[src/rtl/mips_pkg.sv]
// Shared types and widths for the MIPS-lite pipeline control blocks.
package mips_pkg;

  localparam int REGADDRWIDTH = 5;

  typedef enum logic [1:0] {
    RUN    = 2'd0,
    DRAIN  = 2'd1,
    HALTED = 2'd2
  } HaltState_t;

endpackage

[src/rtl/reg_scoreboard.sv]
// Per-register countdown of cycles until an in-flight producer's write is readable.
module reg_scoreboard
  import mips_pkg::*;
#(
  parameter int REGCOUNT   = 32,
  parameter int WB_LATENCY = 3
) (
  input  logic                    clk,
  input  logic                    reset,
  input  logic                    load_en,
  input  logic [REGADDRWIDTH-1:0] load_idx,
  input  logic [REGADDRWIDTH-1:0] rd_idx_a,
  input  logic [REGADDRWIDTH-1:0] rd_idx_b,
  output logic                    busy_a,
  output logic                    busy_b
);

  localparam int CW = $clog2(WB_LATENCY + 1);

  logic [CW-1:0] cnt [REGCOUNT];

  // r0 is never loaded, so its counter stays zero and it never reads busy.
  always_ff @(posedge clk or posedge reset) begin
    if (reset) begin
      for (int unsigned i = 0; i < REGCOUNT; i++) cnt[i] <= '0;
    end else begin
      for (int unsigned i = 0; i < REGCOUNT; i++) begin
        if (load_en && (load_idx != '0) && (REGADDRWIDTH'(i) == load_idx))
          cnt[i] <= CW'(WB_LATENCY);
        else if (cnt[i] != '0)
          cnt[i] <= cnt[i] - CW'(1);
      end
    end
  end

  always_comb begin
    busy_a = (rd_idx_a != '0) && (cnt[rd_idx_a] != '0);
    busy_b = (rd_idx_b != '0) && (cnt[rd_idx_b] != '0);
  end

endmodule

[src/rtl/fetch_hazard_controller.sv]
// Stall, flush and halt sequencing for the no-forwarding 5-stage pipeline.
module fetch_hazard_controller
  import mips_pkg::*;
#(
  parameter int REGCOUNT     = 32,
  parameter int WB_LATENCY   = 3,
  parameter int DRAIN_CYCLES = 3,
  parameter int STATWIDTH    = 32
) (
  input  logic                    clk,
  input  logic                    reset,
  input  logic                    idValid,
  input  logic [REGADDRWIDTH-1:0] idRs,
  input  logic [REGADDRWIDTH-1:0] idRt,
  input  logic                    idUsesRs,
  input  logic                    idUsesRt,
  input  logic                    idWritesReg,
  input  logic [REGADDRWIDTH-1:0] idDest,
  input  logic                    idIsHalt,
  input  logic                    branchTaken,
  output logic                    hazardDetected,
  output logic                    bubbleIdEx,
  output logic                    flushIfId,
  output logic                    haltSignal,
  output HaltState_t              haltState,
  output logic [STATWIDTH-1:0]    stallCount
);

  localparam int DW = $clog2(DRAIN_CYCLES + 1);

  logic          busy_rs;
  logic          busy_rt;
  logic          raw_hazard;
  logic          issue;
  logic [DW-1:0] drain_cnt;

  reg_scoreboard #(
    .REGCOUNT   (REGCOUNT),
    .WB_LATENCY (WB_LATENCY)
  ) u_scoreboard (
    .clk      (clk),
    .reset    (reset),
    .load_en  (issue & idWritesReg),
    .load_idx (idDest),
    .rd_idx_a (idRs),
    .rd_idx_b (idRt),
    .busy_a   (busy_rs),
    .busy_b   (busy_rt)
  );

  always_comb begin
    raw_hazard     = idValid & ((idUsesRs & busy_rs) | (idUsesRt & busy_rt));
    hazardDetected = raw_hazard & ~branchTaken & (haltState == RUN);
    issue          = idValid & ~hazardDetected & ~branchTaken & (haltState == RUN);
    bubbleIdEx     = hazardDetected | branchTaken | (haltState != RUN);
    flushIfId      = branchTaken;
    haltSignal     = (haltState != RUN);
  end

  // drain_cnt holds DRAIN_CYCLES in the first DRAIN cycle; leaving when it is
  // about to reach 1 makes HALTED visible DRAIN_CYCLES cycles after HALT issues.
  always_ff @(posedge clk or posedge reset) begin
    if (reset) begin
      haltState <= RUN;
      drain_cnt <= '0;
    end else begin
      case (haltState)
        RUN: begin
          if (issue && idIsHalt) begin
            haltState <= DRAIN;
            drain_cnt <= DW'(DRAIN_CYCLES);
          end
        end
        DRAIN: begin
          if (branchTaken) begin
            haltState <= RUN;
            drain_cnt <= '0;
          end else begin
            drain_cnt <= drain_cnt - DW'(1);
            if (drain_cnt <= DW'(2)) haltState <= HALTED;
          end
        end
        HALTED:  haltState <= HALTED;
        default: haltState <= RUN;
      endcase
    end
  end

  always_ff @(posedge clk or posedge reset) begin
    if (reset)
      stallCount <= '0;
    else if (hazardDetected && (stallCount != '1))
      stallCount <= stallCount + STATWIDTH'(1);
  end

endmodule

[config.mk]
export PLATFORM = ihp-sg13g2
export DESIGN_NAME = fetch_hazard_controller
export DESIGN_NICKNAME = d
export VERILOG_FILES = /design/src/rtl/mips_pkg.sv /design/src/rtl/reg_scoreboard.sv /design/src/rtl/fetch_hazard_controller.sv
export SDC_FILE = /design/constraint.sdc
export NUM_CORES = 1
export LEC_CHECK = 0
export ABC_AREA = 1
export ABC_CLOCK_PERIOD_IN_PS = 2710
export CAP_MARGIN = 10
export CORE_ASPECT_RATIO = 1.75
export CORE_UTILIZATION = 40
export CTS_CLUSTER_DIAMETER = 150
export CTS_CLUSTER_SIZE = 8
export DETAILED_ROUTE_END_ITERATION = 7
export DONT_BUFFER_PORTS = 1
export MAX_ROUTING_LAYER = Metal4
export PLACE_DENSITY = 0.54
export SYNTH_ARGS = -nofsm -noshare
export SYNTH_HDL_FRONTEND = slang
export SYNTH_HIERARCHICAL = 1
export SYNTH_SLANG_ARGS = --single-unit
[constraint.sdc]
create_clock -name clk -period 2.71 [get_ports clk]
set_input_delay 0.542 -clock clk [delete_from_list [all_inputs] [get_ports clk]]
set_output_delay 0.542 -clock clk [all_outputs]
set_load 0.01 [all_outputs]
==> results.json, run 1 <==
{
  "yosysWarningCount": 4,
  "io_buffer_count": 0,
  "powerDensity_nw_per_um2": 349,
  "drv_fanout": 1,
  "n_antenna_cell": 0,
  "end_kind": "flip-flop",
  "setup_viol": 0,
  "via_per_inst": 6.21,
  "crit_path_start_kind": "flip-flop",
  "postSynthCellCount": 657,
  "hold_viol_final": 0,
  "grt_use_total": 0.100,
  "violations": "fanout limit",
  "clkLatencyLatePin_ps": 300,
  "placed_cell_area_sq_um": 9680,
  "finalCritPeriodShare": 0.894,
  "stdcell_area_sq_um": 10500,
  "rsz0062_at_grt": "false",
  "clock.fmax_ghz": 0.413,
  "seqCellArea_sq_um": 4900,
  "io_pins": 61,
  "synth_seq_cells": 100,
  "outcome": "complete, but fails checks",
  "yosys.area_share.simple": 0.246,
  "tightest_slew_ps": 429,
  "cp.required_ps": 2870,
  "die_y_microns": 239,
  "hold_buffers": 0,
  "tap_cells": 0,
  "syn_to_final_growth_pct": 10.2,
  "overflow": 0,
  "cap_violations": 0,
  "muxShareOfSynthArea": 0,
  "drive_gt1_frac": 0.0545,
  "synth.top_cell.area_share": 0.514,
  "worst-setup-path-type": "flip-flop to flip-flop",
  "metal3_length_microns": 7270,
  "core_area_sq_um": 23300,
  "root_buffer": "buf_8",
  "finalWeightedCongestion": 0.651,
  "synth_comb_area_leader": "simple AND/OR/NAND/NOR gates",
  "drtPass1Iterations": 4,
  "synth_area_leader_cell": "dfrbpq_1",
  "cts_num_sinks": 100,
  "synth_compound_area_frac": 0.117,
  "initial_utilization": 0.410,
  "slew_headroom": 0.829,
  "drt.antenna.violating_nets": 0,
  "utilization": 0.452,
  "drcViolationCount": 0,
  "rows": 53,
  "final_cell_mix": "122 x nand2_1, 118 x inv_1, 100 x o21ai_1, 100 x dfrbpq_1, 71 x nor2_1",
  "cts_tree": "done",
  "multi_input_area_sq_um": 3860,
  "wirelength_microns": 18800,
  "die_area_sq_um": 36300,
  "drt_iter0_drc": 181,
  "cts_buffers": 17,
  "fin_setup_tns_ps": 0,
  "synth_cell_types": 25,
  "mostFrequentLayoutCell": "nand2_1",
  "syn-num-nets": 680,
  "vias": 4449,
  "antenna_found_initial": 0,
  "leakage_nw": 841,
  "finalCriticalPeriod_ps": 2420,
  "ir_worst_vdd_mv": 4.43,
  "grt_max_degree": 17,
  "cts_max_path_buffers": 2,
  "wl_metal4_microns": 836,
  "power_mw": 3.67,
  "synth-seq-area-share": 0.514,
  "fill_cells": 1429,
  "grt_pass1_wl_microns": 29100,
  "nNetsFinal": 729,
  "hold_path_class": "flip-flop to flip-flop",
  "post_drt_wl_per_cell_microns": 26.3,
  "cts.reportedPaths.clkPinSlew_ps": 30,
  "routed.top_layer": "Metal4",
  "synthXorXnorAreaFrac": 0.0426,
  "grt_pass1_vias": 4245,
  "fp.dieW_microns": 152,
  "dpl.hpwl_microns": 15100,
  "cts_max_level": 4,
  "skew_ps": 7.90,
  "drt-metal2-wl_microns": 10700,
  "avgSynthCellArea_sq_um": 14.5,
  "cp_max_fo": 7,
  "final-max-slew-violation-count": 0,
  "netlist_area_sq_um": 9530,
  "cp_data_arrival_time_ps": 2580,
  "synth.top_cells.by_area": "dfrbpq_1 51%, o21ai_1 9.5%, nand2_1 9.3%, inv_1 6.1%, nor2_1 5.4%"
}
[cell families (layout without fill, tap and decap cells)]
family / after synthesis / after routing
AO/OA/AOI/OAI: 122 / 122
XOR/XNOR: 28 / 28
buffers and inverters: 118 / 177
flip-flops: 100 / 100
AND/OR/NAND/NOR: 289 / 289
[worst max-delay path: stages (launching register included)]
cell	delay, ps
dfrbpq_1	220
inv_1	100
nor3_2	120
nand4_1	160
nor3_2	110
nand4_1	160
nor3_2	140
nand4_1	190
nor3_2	170
nand4_1	180
nor3_2	110
nand3_1	150
nand2_2	140
buf_8	110
buf_2	100
nand2_1	60
o21ai_1	50
[where the power goes]
group	internal (mW)	switching (mW)	total [mW]
clock network	0.897	0.451	1.35
registers	2.06	0.0302	2.09
logic	0.0802	0.151	0.231
[worst paths after layout]
kind                                         to  cells after the start            startpoint  slack [ps]
setup reg to reg                 stallCount[19]                     16         stallCount[2]         290
min in group asynchronous        stallCount[29]                      1                 reset         530
max in group asynchronous  u_scoreboard/cnt[49]                      4                 reset        1550
hold reg to reg            u_scoreboard/cnt[63]                      2  u_scoreboard/cnt[63]         270
hold / removal             u_scoreboard/cnt[63]                      2  u_scoreboard/cnt[63]         270
setup / recovery                 stallCount[19]                     16         stallCount[2]         290
[synthesized netlist by cell type]
cell and number:
a21o_1 1, a21oi_1 18, a22oi_1 3, and2_1 4, and3_1 1, buf_1 2, buf_2 4, buf_8 6
dfrbpq_1 100, inv_1 106, nand2_1 122, nand2_2 4, nand2b_1 7, nand3_1 48, nand4_1 5, nor2_1 71
nor2_2 4, nor2b_1 10, nor2b_2 1, nor3_1 6, nor3_2 5, nor4_1 1, o21ai_1 100, xnor2_1 22
xor2_1 6
[repair_timing]
| action | CTS | global route |
|---|---|---|
| gates resized for setup | 0 | 0 |
| setup buffers | 0 | 2 |
| setup endpoints to repair | 0 | 2 |
[flip-flops by register name, summed over array words and instances (netlist names)]
name and flops:
u_scoreboard/cnt 64, stallCount 32, drain_cnt 2, haltState 2
[routing by layer]
layer,track usage,up-vias
Metal1,-,2281
Metal2,0.203,2040
Metal3,0.0968,128
Metal4,0.00212,0
Metal5,-,-
[through the flow]
stage          hold slack (ps)  worst slack [ps]  instances
6_report                   265               287        716
4_1_cts                    267               216        714
5_1_grt                    286              10.9        716
3_5_place_dp               259               133        685
2_1_floorplan              246               302        657
3_3_place_gp               255               150        685
[cell type report]
| cell class | count | area share |
|---|---|---|
| Sequential cell | 100 | 0.466 |
| Clock buffer | 17 | 0.0713 |
| Clock inverter | 12 | 0.00622 |
| Timing Repair Buffer | 42 | 0.0337 |
| Multi-Input combinational cell | 439 | 0.368 |
| Inverter | 106 | 0.0549 |
Note: power is estimated with default switching activity, not from simulation.
==> run 2: changes to the inputs <==
--- a/config.mk
+++ b/config.mk
@@ -9,13 +9,13 @@
 export ABC_CLOCK_PERIOD_IN_PS = 2710
 export CAP_MARGIN = 10
 export CORE_ASPECT_RATIO = 1.75
-export CORE_UTILIZATION = 40
+export CORE_UTILIZATION = 45
 export CTS_CLUSTER_DIAMETER = 150
 export CTS_CLUSTER_SIZE = 8
 export DETAILED_ROUTE_END_ITERATION = 7
 export DONT_BUFFER_PORTS = 1
 export MAX_ROUTING_LAYER = Metal4
-export PLACE_DENSITY = 0.54
+export PLACE_DENSITY = 0.6
 export SYNTH_ARGS = -nofsm -noshare
 export SYNTH_HDL_FRONTEND = slang
 export SYNTH_HIERARCHICAL = 1
==> run 2 against run 1 <==
The run still ends with fanout limit unresolved; combinational power is essentially flat; sequential cell count is the same; sequential power is essentially flat; final area grew 0.24%; sequential share of layout area shrank 0.11 points; routed wire length shrank 5.2%; register-to-register slack lost 40 ps; highest routed layer unchanged.
==> results.json, run 2 (same netlist as run 1, synthesis figures left out) <==
{
  "outcome": "complete, but fails checks",
  "violations": "fanout limit",
  "dpl.hpwl_microns": 14200,
  "finalCriticalPeriod_ps": 2460,
  "vias": 4394,
  "final_cell_mix": "122 x nand2_1, 118 x inv_1, 100 x o21ai_1, 100 x dfrbpq_1, 71 x nor2_1",
  "fp.dieW_microns": 145,
  "pwr-share-comb": 0.064,
  "drive_gt1_frac": 0.0455,
  "final-max-slew-violation-count": 0,
  "core_area_sq_um": 20700,
  "netSwitchingFraction": 0.168,
  "cts_max_level": 4,
  "pwr-share-seq": 0.571,
  "wirelength_microns": 17800,
  "cts_buffers": 17,
  "setup_ws_ps": 248,
  "min-delay-start": "u_scoreboard/cnt[63]",
  "drcViolationCount": 0,
  "drt_iter0_drc": 248,
  "grt_use_total": 0.105,
  "stdcell_area_sq_um": 10500,
  "p_int_mw": 3.04,
  "cts_num_sinks": 100,
  "fin_setup_tns_ps": 0,
  "initial_utilization": 0.461,
  "place_ws_ps": 94.1,
  "skew_ps": 8.14,
  "root_buffer": "buf_8",
  "hold_viol_final": 0,
  "rsz0062_at_grt": "false",
  "startpoint": "stallCount[1]",
  "cp_data_arrival_time_ps": 2630,
  "drv_fanout": 1,
  "syn_to_final_growth_pct": 10.5,
  "rows": 50,
  "grt_pass1_wl_microns": 27800,
  "end_kind": "flip-flop",
  "die_y_microns": 228,
  "cts.reportedPaths.clkPinSlew_ps": 30,
  "tightest_slew_ps": 474,
  "grt_pass1_vias": 4269,
  "post_drt_wl_per_cell_microns": 24.6,
  "overflow": 0,
  "nNetsFinal": 738,
  "cts_tree": "done",
  "cp.required_ps": 2870,
  "mostFrequentLayoutCell": "nand2_1",
  "finalWeightedCongestion": 0.635,
  "io_pins": 61,
  "r2r_start": "stallCount[1]",
  "n_antenna_cell": 0,
  "crit_path_start_kind": "flip-flop",
  "largest_reg_flops": 64,
  "finalCritPeriodShare": 0.909,
  "io_buffer_count": 0,
  "timing.hold.ws_ps": 265,
  "hold_path_class": "flip-flop to flip-flop",
  "cts_max_path_buffers": 2,
  "leakage_nw": 677,
  "reg_top3": "u_scoreboard/cnt x64, stallCount x32",
  "largest_register": "u_scoreboard/cnt",
  "powerDensity_nw_per_um2": 347,
  "drtPass1Iterations": 4,
  "clock.fmax_ghz": 0.406,
  "tap_cells": 0,
  "fill_cells": 1237,
  "antenna_found_initial": 0,
  "placed_cell_area_sq_um": 9630,
  "drt.antenna.violating_nets": 0,
  "cap_violations": 0,
  "post_cts_resized": 0,
  "clkLatencyLatePin_ps": 300,
  "slew_headroom": 0.811,
  "cp_max_fo": 8,
  "ir_worst_vdd_mv": 5.81,
  "setup_viol": 0,
  "power_switching_mw": 0.613,
  "die_area_sq_um": 33000,
  "via_per_inst": 6.06,
  "clkPwrFrac": 0.365,
  "worst-setup-path-type": "flip-flop to flip-flop",
  "hold_buffers": 0,
  "grt_max_degree": 17,
  "cts_setup_buffers": 0
}
run 2: changes by cell type in the layout (fill, tap and decap cells not counted), sizes merged:
cell / change
buf: +9
run 2: final cells by class:
type | instances | area, sq um | share of cell area
Clock buffer | 17 | 749 | 0.0711
Clock inverter | 12 | 65.3 | 0.00620
Inverter | 106 | 577 | 0.0548
Multi-Input combinational cell | 439 | 3860 | 0.367
Sequential cell | 100 | 4900 | 0.465
Timing Repair Buffer | 51 | 379 | 0.0360
run 2: power by group through the flow:
stage               sequential, mW  combinational (mW)  clock [mW]
CTS                           2.08               0.233        1.36
detailed placement            2.10               0.231           0
global route                  2.09               0.263        1.41
floorplan                     2.11               0.164           0
finish                        2.08               0.233        1.33
global placement              2.10               0.227           0
run 2: final timing paths:
| check | endpoint | slack (ps) | cells after the start |
|---|---|---|---|
| max in group asynchronous | u_scoreboard/cnt[32] | 1510 | 4 |
| hold reg to reg | u_scoreboard/cnt[63] | 260 | 2 |
| setup reg to reg | stallCount[3] | 250 | 16 |
| min in group asynchronous | stallCount[16] | 450 | 1 |
| setup / recovery | stallCount[3] | 250 | 16 |
| hold / removal | u_scoreboard/cnt[63] | 260 | 2 |
run 2: per-layer routing:
layer	vias up	wire (microns)	global-route usage
Metal5	-	0	-
Metal4	0	866	0.00211
Metal3	111	6860	0.103
Metal2	1988	10100	0.211
Metal1	2295	-	-
run 2: critical path, stage by stage (launching register included):
cell	delay, ps
dfrbpq_1	190
nand2_2	80
nor3_2	140
nand4_1	170
nor3_2	150
nand4_1	190
nor3_2	150
nand4_1	190
nor3_2	170
nand4_1	190
nor3_2	110
nand3_1	130
nand2_2	90
buf_1	100
buf_1	160
nand2_1	90
o21ai_1	50
run 2: per-stage QoR:
step | std cells | util | power [mW]
5_1_grt | 725 | 0.509 | 3.76
6_report | 725 | 0.509 | 3.65
3_5_place_dp | 684 | 0.466 | 2.33
4_1_cts | 713 | 0.505 | 3.68
2_1_floorplan | 657 | - | 2.28
3_3_place_gp | 684 | 0.466 | 2.33
